**src/rtl/mul_share_arbiter_if.sv**
```systemverilog
// Requester-side and multiplier-side signals of the shared-multiplier arbiter.
// The master modport is the environment (requesters and multiplier); slave is the arbiter.
interface mul_share_arbiter_if #(
    parameter int NREQ = 4
);
    logic [NREQ-1:0]   req_valid;
    logic [8*NREQ-1:0] req_a;
    logic [8*NREQ-1:0] req_b;
    logic [NREQ-1:0]   req_ack;
    logic [NREQ-1:0]   rsp_valid;
    logic [15:0]       rsp_data;
    logic              rsp_err;
    logic              busy;
    logic              mul_reset;
    logic [7:0]        mul_a;
    logic [7:0]        mul_b;
    logic              mul_ready;
    logic [15:0]       mul_out;

    modport master (
        output req_valid, req_a, req_b, mul_ready, mul_out,
        input  req_ack, rsp_valid, rsp_data, rsp_err, busy, mul_reset, mul_a, mul_b
    );

    modport slave (
        input  req_valid, req_a, req_b, mul_ready, mul_out,
        output req_ack, rsp_valid, rsp_data, rsp_err, busy, mul_reset, mul_a, mul_b
    );
endinterface

```
**src/rtl/mul_share_arbiter.sv**
```systemverilog
// Round-robin arbiter that time-shares one shift-add multiplier among NREQ requesters.
// state | meaning
// IDLE  | no operation in flight; arbitrate among req_valid
// ISSUE | pulse mul_reset and req_ack to the granted requester
// WAIT  | wait for mul_ready, abort after TIMEOUT cycles
// DONE  | pulse rsp_valid to the granted requester
module mul_share_arbiter #(
    parameter int NREQ    = 4,
    parameter int TIMEOUT = 16
) (
    input  logic               clk,
    input  logic               reset,
    mul_share_arbiter_if.slave bus
);
    localparam int IDW = $clog2(NREQ);

    typedef enum logic [1:0] {IDLE, ISSUE, WAIT, DONE} state_t;
    state_t state_q, state_d;

    logic [IDW-1:0]  rr_last;
    logic [IDW-1:0]  id_q;
    logic [IDW-1:0]  grant_id;
    logic            grant_vld;
    logic [IDW:0]    cand;
    logic [7:0]      wait_cnt;
    logic [7:0]      mul_a_q;
    logic [7:0]      mul_b_q;
    logic [15:0]     rsp_data_q;
    logic            rsp_err_q;
    logic            timeout_hit;
    logic [NREQ-1:0] req_ack_d;
    logic [NREQ-1:0] rsp_valid_d;
    logic            mul_reset_d;
    logic            busy_d;

    // wait_cnt is 0 in the first WAIT cycle, so this fires on WAIT cycle number TIMEOUT
    assign timeout_hit = (({1'b0, wait_cnt} + 9'd1) == 9'(TIMEOUT));

    always_ff @(posedge clk) begin
        if (reset) begin
            state_q <= IDLE;
        end else begin
            state_q <= state_d;
        end
    end

    always_comb begin
        state_d     = state_q;
        grant_vld   = 1'b0;
        grant_id    = '0;
        cand        = '0;
        req_ack_d   = '0;
        rsp_valid_d = '0;
        mul_reset_d = 1'b0;
        busy_d      = (state_q != IDLE);

        for (int i = 1; i <= NREQ; i++) begin
            cand = (IDW+1)'(rr_last) + (IDW+1)'(i);
            if (cand >= (IDW+1)'(NREQ)) begin
                cand = cand - (IDW+1)'(NREQ);
            end
            if (!grant_vld && bus.req_valid[cand[IDW-1:0]]) begin
                grant_vld = 1'b1;
                grant_id  = cand[IDW-1:0];
            end
        end

        case (state_q)
            IDLE: begin
                if (grant_vld) begin
                    state_d = ISSUE;
                end
            end
            ISSUE: begin
                mul_reset_d     = 1'b1;
                req_ack_d[id_q] = 1'b1;
                state_d         = WAIT;
            end
            WAIT: begin
                if (bus.mul_ready || timeout_hit) begin
                    state_d = DONE;
                end
            end
            DONE: begin
                rsp_valid_d[id_q] = 1'b1;
                state_d           = IDLE;
            end
            default: state_d = IDLE;
        endcase
    end

    always_ff @(posedge clk) begin
        if (reset) begin
            rr_last    <= IDW'(NREQ - 1);
            id_q       <= '0;
            mul_a_q    <= '0;
            mul_b_q    <= '0;
            wait_cnt   <= '0;
            rsp_data_q <= '0;
            rsp_err_q  <= 1'b0;
        end else begin
            case (state_q)
                IDLE: begin
                    if (grant_vld) begin
                        id_q    <= grant_id;
                        rr_last <= grant_id;
                        mul_a_q <= bus.req_a[{grant_id, 3'b000} +: 8];
                        mul_b_q <= bus.req_b[{grant_id, 3'b000} +: 8];
                    end
                end
                ISSUE: wait_cnt <= '0;
                WAIT: begin
                    wait_cnt <= wait_cnt + 8'd1;
                    // a ready in the same cycle as the timeout still wins
                    if (bus.mul_ready) begin
                        rsp_data_q <= bus.mul_out;
                        rsp_err_q  <= 1'b0;
                    end else if (timeout_hit) begin
                        rsp_data_q <= '0;
                        rsp_err_q  <= 1'b1;
                    end
                end
                default: ;
            endcase
        end
    end

    assign bus.req_ack   = req_ack_d;
    assign bus.rsp_valid = rsp_valid_d;
    assign bus.rsp_data  = rsp_data_q;
    assign bus.rsp_err   = rsp_err_q;
    assign bus.busy      = busy_d;
    assign bus.mul_reset = mul_reset_d;
    assign bus.mul_a     = mul_a_q;
    assign bus.mul_b     = mul_b_q;

    a_onehot_pulses: assert property (@(posedge clk) disable iff (reset)
        $onehot0({req_ack_d, rsp_valid_d}))
        else $error("req_ack/rsp_valid not one-hot-or-zero");
endmodule

```
**src/flat_wrapper.sv**
```systemverilog
// flat-port wrapper written by rule: the top's interface ports become plain ports
module mul_share_arbiter_flat 
#(
    parameter int NREQ    = 4,
    parameter int TIMEOUT = 16
)
  (clk, reset, bus_req_valid, bus_req_a, bus_req_b, bus_mul_ready, bus_mul_out, bus_req_ack, bus_rsp_valid, bus_rsp_data, bus_rsp_err, bus_busy, bus_mul_reset, bus_mul_a, bus_mul_b);
  mul_share_arbiter_if #(.NREQ(NREQ)) bus_i ();
  input  logic clk;
  input  logic reset;
  input wire logic [$bits(bus_i.req_valid)-1:0] bus_req_valid;
  input wire logic [$bits(bus_i.req_a)-1:0] bus_req_a;
  input wire logic [$bits(bus_i.req_b)-1:0] bus_req_b;
  input wire logic [$bits(bus_i.mul_ready)-1:0] bus_mul_ready;
  input wire logic [$bits(bus_i.mul_out)-1:0] bus_mul_out;
  output wire logic [$bits(bus_i.req_ack)-1:0] bus_req_ack;
  output wire logic [$bits(bus_i.rsp_valid)-1:0] bus_rsp_valid;
  output wire logic [$bits(bus_i.rsp_data)-1:0] bus_rsp_data;
  output wire logic [$bits(bus_i.rsp_err)-1:0] bus_rsp_err;
  output wire logic [$bits(bus_i.busy)-1:0] bus_busy;
  output wire logic [$bits(bus_i.mul_reset)-1:0] bus_mul_reset;
  output wire logic [$bits(bus_i.mul_a)-1:0] bus_mul_a;
  output wire logic [$bits(bus_i.mul_b)-1:0] bus_mul_b;
  assign bus_i.req_valid = bus_req_valid;
  assign bus_i.req_a = bus_req_a;
  assign bus_i.req_b = bus_req_b;
  assign bus_i.mul_ready = bus_mul_ready;
  assign bus_i.mul_out = bus_mul_out;
  assign bus_req_ack = bus_i.req_ack;
  assign bus_rsp_valid = bus_i.rsp_valid;
  assign bus_rsp_data = bus_i.rsp_data;
  assign bus_rsp_err = bus_i.rsp_err;
  assign bus_busy = bus_i.busy;
  assign bus_mul_reset = bus_i.mul_reset;
  assign bus_mul_a = bus_i.mul_a;
  assign bus_mul_b = bus_i.mul_b;
  mul_share_arbiter #(.NREQ(NREQ), .TIMEOUT(TIMEOUT)) u_core (.clk(clk), .reset(reset), .bus(bus_i));
endmodule
```
**config.mk**
```make
export PLATFORM = asap7
export DESIGN_NAME = mul_share_arbiter_flat
export DESIGN_NICKNAME = d
export VERILOG_FILES = /design/src/rtl/mul_share_arbiter_if.sv /design/src/rtl/mul_share_arbiter.sv /design/src/flat_wrapper.sv
export SDC_FILE = /design/constraint.sdc
export NUM_CORES = 1
export LEC_CHECK = 0
export ABC_AREA = 1
export CORE_MARGIN = 1
export CORE_UTILIZATION = 50
export CORNER = BC
export DETAILED_ROUTE_END_ITERATION = 10
export DONT_BUFFER_PORTS = 1
export GPL_ROUTABILITY_DRIVEN = 0
export GPL_TIMING_DRIVEN = 0
export PLACE_DENSITY = 0.77
export SLEW_MARGIN = 25
export SYNTH_ARGS = -nofsm -noshare
export SYNTH_HDL_FRONTEND = slang
export SYNTH_SLANG_ARGS = --single-unit
```
**constraint.sdc**
```tcl
# times in ps, capacitances in fF
create_clock -name clk -period 210 [get_ports clk]
set_input_delay 42 -clock clk [delete_from_list [all_inputs] [get_ports clk]]
set_output_delay 42 -clock clk [all_outputs]
set_load 2 [all_outputs]
```
==> results.yml, run 1 <==
status:
  outcome: "finished, violations left"
  violations: "negative setup slack"
setup_path:
  crit_arrival_ps: 287
  crit_slowest_cell: "DFFHQNx2"
  start_kind: "flop"
  crit_fanout: 8
  cp_num_buf_inv: 3
  reg2reg_depth: 13
  slowest_delay_ps: 57
  worstPathCellList: "BUFx6f, NAND2x1, NAND2x1, NAND2x2, NOR2x1, BUFx3, AOI21x1, NAND2x2, BUFx6f, NAND3x1, AOI21x1, OAI21x1, AOI21x1"
  cp_top_family: "simple AND/OR/NAND/NOR gates"
  r2r_slack_ps: -37
  rr_startpoint: "u_core.rr_last[0]"
  critPathCaptureType: "flop"
  r2r-end: "u_core.bus.mul_b[5]"
  crit_top_cell: "AOI21x1"
  crit_type: "flop to flop"
  cp.required_ps: 250
placed_design:
  place_area_um2: 55.0
  dp_hpwl_um: 917
  portBuffers: 0
  post-place-ws_ps: -48.7
clock_tree:
  cts-root-buf: "BUFx2"
  clockBufferDepth: 2
  clk_latency_ps: 41
  cts_buffers: 5
  cts_tree: "built"
  postCtsHoldBufs: 0
  cts_sinks: 47
  htree_levels: 2
  clkSlewWorstSetupHoldPaths_ps: 34
grt:
  grt_first_pass_wirelength_um: 1830
  grt.overflow.total: 0
  grt_max_degree: 15
  grt_pass1_vias: 3698
  grt.total_usage_pct: 9.50
power:
  leakage_nw: 37.5
  switchingPower_mw: 1.66
  intPower_mw: 1.66
  power_frac_comb_pct: 75.9
  ir_drop_mv: 24.9
  seqPwrFrac_pct: 16.6
  p_per_area_nw_per_um2: 55000
  switching_share_pct: 50.0
  clockPowerShare_pct: 7.5
finish:
  seqCellArea_um2: 13.7
  drive_gt1_share_pct: 26.3
  fin_area_um2: 60.2
  antenna_cells: 0
  layout_commonest_cell: "INVx1"
  layout_common_cells: "62 x INVx1, 55 x OAI21x1, 54 x AOI21x1"
  area_growth_pct: 14.4
  multi_input_area_um2: 33.7
  fillers: 523
  final_nets: 554
synth:
  synth_top_area_share_pct: 26.1
  synth-adder-area-share_pct: 0
  synth_comb_area_leader: "compound AO/OA/AOI/OAI gates"
  synth.net_count: 525
  synth_area_leaders: "DFFHQNx1 26%, OAI21x1 12%, AOI21x1 12%, NAND3x1 9.8%, NAND2x1 5.5%"
  synth_xor_area_share_pct: 0.305
  yosysSeqAreaShare_pct: 26.1
  ys_seq_elements: 47
  ys_warn_count: 1
  synth-simple-area-share_pct: 30.4
  syn_inst: 438
  synth_compound_area_share_pct: 31.5
  synth.avg_cell_area_um2: 0.120
  yosys.area.top_type: "DFFHQNx1"
  synth.distinct_cells: 27
  syn-cell-area_um2: 52.6
route:
  drt-initial-drc-count: 44
  drc: 0
  viasPerCell: 6.99
  wl_per_cell_um: 2.14
  dr.pass1.iters: 4
  routed_wl_um: 1160
  vias: 3786
  ant_nets: 0
die:
  fp.dieArea_um2: 150
  num_rows: 37
  dieWidth_um: 12.3
  start_util_pct: 51.6
  boundaryPins: 130
  core_um2: 102
  die_h_um: 12.3
sta:
  final-setup-viol-count: 21
  drv_slew: 0
  worstMarginPinSlew_ps: 50.0
  period_needed_ps: 247
  hold_violations: 0
  rsz0062_at_grt: "true"
  min_period_over_period_pct: 118
  fin_skew_ps: 3.21
  setup_slack_ps: -36.8
  slew_headroom_pct: 84.4
  max_freq_mhz: 4050
hold_path:
  worstHoldPathCells: 2
  hold_path.startpoint: "bus_mul_out[5]"
  holdCritPathClass: "input pin to flop"
  holdPathEnd: "u_core.bus.rsp_data[5]"
flow_run:
  cap_viol_max_count: 0
worst register-to-register path, stage delays in order (launching register included):
cell	delay [ps]
DFFHQNx2	57
BUFx6f	22
NAND2x1	13
NAND2x1	11
NAND2x2	13
NOR2x1	13
BUFx3	16
AOI21x1	12
NAND2x2	19
BUFx6f	24
NAND3x1	14
AOI21x1	12
OAI21x1	12
AOI21x1	8
cell type report:
class | count | share of cell area (%)
Multi-Input combinational cell | 292 | 56.1
Tap cell | 74 | 3.59
Clock buffer | 8 | 1.84
Timing Repair Buffer | 22 | 3.92
Buffer | 32 | 6.73
Inverter | 67 | 5.06
Sequential cell | 47 | 22.8
flip-flops by register name (all words and copies together) (netlist names):
| name | cells |
|---|---|
| u_core.bus.rsp_data | 16 |
| u_core.bus.mul_a | 8 |
| u_core.bus.mul_b | 8 |
| u_core.wait_cnt | 8 |
| u_core.id_q | 2 |
| u_core.rr_last | 2 |
| u_core.state_q | 2 |
| u_core.bus.rsp_err | 1 |
synth_stat cells, drive strengths merged:
master   n
XOR2     1
DFFHQN  47
AND2     6
NAND2   41
INV     67
OA21    21
NAND3   33
NOR2    29
AND4     2
AOI21   54
OR2      1
AOI221   1
AND3    32
BUF     32
OR5      2
AO21     8
OA211    4
OAI21   55
AOI211   2
how the worst max path moves through the flow:
stage / to / cells after the start / startpoint
after floorplan: u_core.bus.mul_a[4] / 12 / u_core.rr_last[0]
after global placement: u_core.bus.mul_a[4] / 12 / u_core.rr_last[0]
after detailed placement: u_core.bus.mul_a[4] / 13 / u_core.rr_last[0]
after CTS: u_core.id_q[0] / 12 / u_core.rr_last[0]
after global routing: u_core.id_q[0] / 12 / u_core.rr_last[0]
final: u_core.bus.mul_b[5] / 13 / u_core.rr_last[0]
power by group through the flow:
stage	Clock (mW)	Sequential, mW	Combinational, mW
floorplan	0	0.561	1.95
detailed placement	0	0.565	2.13
global placement	0	0.564	2.11
global route	0.259	0.556	2.61
finish	0.248	0.552	2.51
CTS	0.251	0.550	2.46
per-layer routing:
layer  vias to the layer above  wire length, µm  GRT usage, %  share of wire, %
M2                        1984              407          20.7                35
M6                           0                0             0                 0
M1                        1495                -             -                 -
M5                           0               68          3.51               5.9
M4                          68              160          4.70                14
M3                         239              526          17.8                45
M7                           -                0             0                 0
cell families (layout without fill, tap and decap cells):
kind of cell	after synthesis	count (layout)
AND/OR/NAND/NOR	146	146
XOR/XNOR	1	1
flip-flops	47	47
AO/OA/AOI/OAI	145	145
buffers and inverters	99	129
per-stage QoR:
| step | cells | TNS, ps | utilization (%) | power (mW) | hold WS (ps) |
|---|---|---|---|---|---|
| 3_3_place_gp | 512 | -864 | 54.0 | 2.67 | 40.5 |
| 4_1_cts | 539 | -588 | 58.3 | 3.26 | 8.27 |
| 6_report | 542 | -643 | 59.0 | 3.31 | 8.63 |
| 3_5_place_dp | 512 | -923 | 54.0 | 2.70 | 40.6 |
| 2_1_floorplan | 438 | -540 | - | 2.51 | 38.9 |
| 5_1_grt | 542 | -839 | 59.0 | 3.42 | 6.32 |
timing repair:
| action | 4_1_cts | 5_1_grt |
|---|---|---|
| pin swaps | 18 | 12 |
| setup buffers | 15 | 2 |
| gates cloned | 4 | 1 |
| endpoints found under the setup margin | 34 | 25 |
| resized for setup | 37 | 13 |
Note: power is estimated with default switching activity, not from simulation.
==> inputs of run 2 (changes only) <==
ABC_AREA = default   (was 1)
SKIP_LAST_GASP = 1   (was default)
==> run 2 against run 1 <==
  * The flow now finishes without violations
  * Clock power down 13%
  * Combinational power decreased by 83%
  * Area after synthesis decreased by 11%
  * Largest cell class unchanged
==> results.yml, run 2 <==
die:
  boundaryPins: 130
  dieWidth_um: 11.7
  fp.dieArea_um2: 137
  die_h_um: 11.7
  core_um2: 91.3
  num_rows: 35
  start_util_pct: 51.5
synth:
  synthArstFlopShare_pct: 0
  syn-cell-area_um2: 47.0
  ys_seq_elements: 47
  yosysSeqAreaShare_pct: 29.2
  synth_area_leaders: "DFFHQNx1 29%, OA211x2 9.2%, OA21x2 8.5%, AND2x2 7.3%, AO222x2 6.0%"
  synth_top_area_share_pct: 29.2
  synth_commonest_cells: "51 x INVx1, 47 x DFFHQNx1, 39 x AND2x2, 39 x OA21x2, 37 x OA211x2"
  synth.avg_cell_area_um2: 0.119
  synth_ff_type: "DFFHQNx1"
  syn_inst: 394
  synth.distinct_cells: 33
  synth_most_common_cell: "INVx1"
  ys_warn_count: 1
  yosys.area.top_type: "DFFHQNx1"
  synth.net_count: 481
finish:
  area_growth_pct: 8.56
  layout_commonest_cell: "INVx1"
  largest_register_ff_count: 16
  antenna_cells: 0
  layout_common_cells: "49 x INVx1, 46 x DFFHQNx1, 39 x OA21x2"
  fillers: 503
  final_nets: 496
  drive_gt1_share_pct: 49.0
route:
  wl_per_cell_um: 2.16
  vias: 3642
  wl_m4_um: 146
  ant_nets: 0
  routed_wl_um: 1040
  drc: 0
  drt-initial-drc-count: 174
  viasPerCell: 7.59
  wirelength_m2_um: 352
  dr_wl_m3_um: 460
  dr.pass1.iters: 4
clock_tree:
  postCtsHoldBufs: 0
  clk_latency_ps: 42
  clkSlewWorstSetupHoldPaths_ps: 33
  htree_levels: 2
  cts-root-buf: "BUFx2"
  clockBufferDepth: 2
  cts_tree: "built"
  cts_buffers: 5
  cts_sinks: 47
sta:
  min_period_over_period_pct: 98.5
  drv_slew: 0
  fin_skew_ps: 4.58
  hold_ws_ps: 10.4
  hold_violations: 0
  final-setup-viol-count: 0
  max_freq_mhz: 4830
  worstMarginPinSlew_ps: 56.2
  fin_tns_setup_ps: 0
  rsz0062_at_grt: "true"
  period_needed_ps: 207
  slew_headroom_pct: 82.4
power:
  p_per_area_nw_per_um2: 20800
  ir_drop_mv: 6.25
  p_total_mw: 1.06
  leakage_nw: 32.8
grt:
  use_m4_pct: 4.17
  busiest_layer: "M2"
  globalRoutem3Util_pct: 17.1
  grt.total_usage_pct: 8.97
  m2_usage_pct: 18.8
  grt_pass1_vias: 3356
  grt_max_degree: 16
  grt.overflow.total: 0
  grt_first_pass_wirelength_um: 1600
placed_design:
  dp_hpwl_um: 841
  portBuffers: 0
setup_path:
  crit_type: "flop to output port"
  crit_arrival_ps: 165
  crit_fanout: 10
  rr_startpoint: "u_core.rr_last[1]"
  reg2reg_depth: 6
  start_kind: "flop"
  r2r-end: "u_core.bus.mul_b[3]"
  cp-endpoint: "bus_rsp_valid[3]"
  cp.required_ps: 168
  cp-startpoint: "u_core.state_q[1]"
  critPathCaptureType: "output port"
  r2r_slack_ps: 7
hold_path:
  holdCritPathClass: "input pin to flop"
flow_run:
  cap_viol_max_count: 0
status:
  outcome: "complete, no violations"
[run 2: cell count changes in the layout (fill, tap and decap cells not counted), sizes merged, moves of 18 or more]
cell,change
NAND2,-18
NAND3,-31
OA211,+33
OA21,+18
AND2,+33
OAI21,-54
AOI21,-50
AND3,-18
[run 2: repair_timing]
item	CTS	global route
gates resized for setup	7	7
pin swaps	1	1
setup buffers	1	7
setup endpoints to repair	28	32
[run 2: worst min-delay path by stage]
stage	endpoint	slack, ps	cells past startpoint	start
after CTS	u_core.bus.rsp_data[8]	10	3	bus_mul_out[8]
after floorplan	u_core.bus.rsp_data[0]	47	2	u_core.bus.rsp_data[0]
after global placement	u_core.bus.rsp_data[0]	48	2	u_core.bus.rsp_data[0]
final	u_core.bus.rsp_data[8]	10	3	bus_mul_out[8]
after detailed placement	u_core.bus.rsp_data[13]	48	2	u_core.bus.rsp_data[13]
after global routing	u_core.bus.rsp_data[8]	9	3	bus_mul_out[8]
[run 2: final cells by class]
class | instances | area [µm²] | share of cell area [%]
Buffer | 33 | 2.76 | 5.40
Clock buffer | 7 | 0.831 | 1.63
Clock inverter | 1 | 0.117 | 0.229
Inverter | 51 | 2.32 | 4.54
Multi-Input combinational cell | 263 | 28.5 | 55.9
Sequential cell | 47 | 13.7 | 26.9
Tap cell | 70 | 2.04 | 4.00
Timing Repair Buffer | 8 | 0.700 | 1.37
[run 2: critical path, cell delays in order, from the launching register on]
cell and delay [ps]:
DFFHQNx2 52, BUFx2 30, OR4x1 29, INVx1 11
[run 2: report_power, final]
group          total, mW  internal, mW  switching [mW]
sequential         0.417         0.399          0.0179
clock              0.217         0.102           0.115
combinational      0.427         0.210           0.216
[run 2: per-stage QoR]
step	area (µm²)	utilization [%]	setup slack, ps	cells
final	51.0	55.9	3.05	480
after global routing	51.0	55.9	-5.46	480
after CTS	50.3	55.0	-7.88	473
after global placement	49.0	53.7	-6.87	464
after detailed placement	49.0	53.7	-7.87	464
after floorplan	47.0	-	8.36	394
[run 2: layer usage]
metal  vias to the layer above  part of all wire [%]
M6                           0                     0
M2                        1850                    34
M1                        1434                     -
M3                         282                    44
M5                           0                   7.6
M4                          76                    14
M7                           -                     0
[run 2: cell families after synthesis]
| group | count (synthesis) | share of synthesized area (%) |
|---|---|---|
| AOI/OAI and AO/OA | 144 | 36.8 |
| and+or+nand+nor | 118 | 23.3 |
| buffers and inverters | 84 | 10.4 |
| DFF | 47 | 29.2 |
| xor gates and xnor gates | 1 | 0.341 |
==> inputs of run 3 (changes only) <==
BUFFER_PORTS_ARGS = -buffer_cell BUFx2_ASAP7_75t_R   (was default)
CELL_PAD_IN_SITES_DETAIL_PLACEMENT = 1   (was default)
CELL_PAD_IN_SITES_GLOBAL_PLACEMENT = 2   (was default)
CORE_UTILIZATION = 28   (was 50)
DONT_BUFFER_PORTS = default   (was 1)
PLACE_DENSITY = 0.86   (was 0.77)
==> run 3 against run 2 <==
  * Critical endpoint is now bus_req_ack[0]
  * Hold slack better by 6.9 ps
  * Largest power group unchanged
  * The run now ends with negative setup slack unresolved
  * Clock power is 8% lower
  * Critical path depth rose by 3
==> results.yml, run 3 (synthesized netlist as in run 2, its figures left out) <==
status:
  outcome: "finished, violations left"
  violations: "negative setup slack"
clock_tree:
  cts_sinks: 47
  htree_levels: 2
  clk_latency_ps: 45
  clkSlewWorstSetupHoldPaths_ps: 23
  cts-root-buf: "BUFx4"
  cts_tree: "built"
  cts_buffers: 5
  clockBufferDepth: 2
  postCtsHoldBufs: 0
finish:
  layout_common_cells: "146 x BUFx2, 49 x INVx1, 46 x DFFHQNx1"
  drive_gt1_share_pct: 61.7
  final_nets: 626
  layout_commonest_cell: "BUFx2"
  fin_area_um2: 61.6
  antenna_cells: 0
  largest_register_ff_count: 16
  area_growth_pct: 31.0
grt:
  grt_first_pass_wirelength_um: 2060
  m2_usage_pct: 14.6
  grt_max_degree: 16
  busiest_layer: "M2"
  globalRoutem3Util_pct: 14.4
  use_m4_pct: 1.45
  grt.total_usage_pct: 7.16
  grt.overflow.total: 0
  grt_pass1_vias: 4267
setup_path:
  crit_fanout: 4
  reg2reg_depth: 6
  critPathCaptureType: "output port"
  crit_slowest_cell: "DFFHQNx1"
  cp_top_family: "buffers and inverters"
  cp.required_ps: 168
  crit_top_cell: "BUFx6f"
  slowest_delay_ps: 40
  crit_arrival_ps: 170
  rr_startpoint: "u_core.rr_last[1]"
  start_kind: "flop"
  r2r_slack_ps: 8
  crit_type: "flop to output port"
  worstPathCellList: "BUFx6f, INVx4, AND2x4, BUFx6f, AND3x1, BUFx3"
  cp_num_buf_inv: 4
  r2r-end: "u_core.bus.mul_b[5]"
route:
  routed_wl_um: 1350
  viasPerCell: 6.65
  ant_nets: 0
  vias: 4213
  wirelength_m2_um: 514
  wl_per_cell_um: 2.12
  dr_wl_m3_um: 633
  drc: 0
  drt-initial-drc-count: 138
  dr.pass1.iters: 6
  wl_m4_um: 68
die:
  die_h_um: 15.0
  fp.dieArea_um2: 224
  start_util_pct: 28.7
  boundaryPins: 130
  num_rows: 47
  dieWidth_um: 15.0
  core_um2: 164
sta:
  worstMarginPinSlew_ps: 54.3
  slew_headroom_pct: 83.0
  hold_violations: 0
  fin_skew_ps: 3.76
  min_period_over_period_pct: 101
  setup_slack_ps: -1.73
  period_needed_ps: 212
  max_freq_mhz: 4720
  final-setup-viol-count: 4
  rsz0062_at_grt: "true"
  drv_slew: 0
flow_run:
  cap_viol_max_count: 0
power:
  ir_drop_mv: 4.23
  p_total_mw: 1.13
  leakage_nw: 39.8
  p_per_area_nw_per_um2: 18400
placed_design:
  place_area_um2: 58.9
  dp_hpwl_um: 1110
  portBuffers: 126
hold_path:
  holdPathEnd: "u_core.rr_last[0]"
  holdCritPathClass: "input pin to flop"
  hold_path.startpoint: "reset"
  worstHoldPathCells: 2
==> run 3: how the worst max path moves through the flow <==
stage | cells past startpoint | slack (ps) | start | to
floorplan | 7 | 8 | u_core.state_q[1] | u_core.bus.rsp_data[2]
global placement | 7 | -12 | bus_req_valid[0] | u_core.bus.mul_b[0]
detailed placement | 7 | -13 | u_core.state_q[1] | u_core.bus.rsp_data[6]
CTS | 6 | -2 | u_core.state_q[0] | bus_req_ack[0]
global route | 6 | -7 | u_core.state_q[0] | bus_req_ack[2]
finish | 6 | -2 | u_core.state_q[0] | bus_req_ack[0]
==> run 3: layout make-up <==
| class | instances | area, µm² |
|---|---|---|
| inverter | 51 | 2.30 |
| fill | 1049 | 102 |
| sequential | 47 | 13.7 |
| clock buffer | 6 | 0.627 |
| multi-input combinational | 263 | 28.7 |
| timing repair buffer | 139 | 10.4 |
| clock inverter | 2 | 0.190 |
| buffer | 32 | 2.83 |
| tap | 94 | 2.74 |
==> run 3: repair_timing <==
| action | CTS | global route |
|---|---|---|
| pin swaps | 1 | 1 |
| setup buffers | 7 | 6 |
| endpoints found under the hold margin | 0 | 0 |
| endpoints found under the setup margin | 29 | 27 |
| gates resized for setup | 21 | 6 |
==> run 3: report_power, final <==
part           total [mW]  switching (mW)  internal, mW
registers           0.417          0.0187         0.398
clock network       0.200           0.123        0.0763
logic               0.516           0.243         0.273
total                1.13           0.386         0.748
==> run 3: worst reg2reg max path: cells and delay by family (launching register included) <==
family          cells  stage delay [ps]
buf+inv             2               58
flops               1               42
compound gates      4              102
==> run 3: metal layers <==
metal  vias to the layer above  share of wire (%)
M1                        1694                  -
M2                        2208                 38
M3                         204                 47
M4                         107                5.1
M5                           0                9.5
M6                           0                  0
M7                           -                  0
==> run 3: stage by stage <==
step                utilization, %  hold WS, ps  setup slack, ps  cells  TNS, ps
finish                        37.6         17.3            -1.73    634    -6.23
global route                  37.6         15.9            -7.48    634    -37.2
CTS                           37.1         16.5            -2.16    629    -12.8
detailed placement            36.0         47.9            -12.9    614     -240
global placement              36.0         48.0            -12.4    614     -216
floorplan                        -         47.1             8.36    394        0
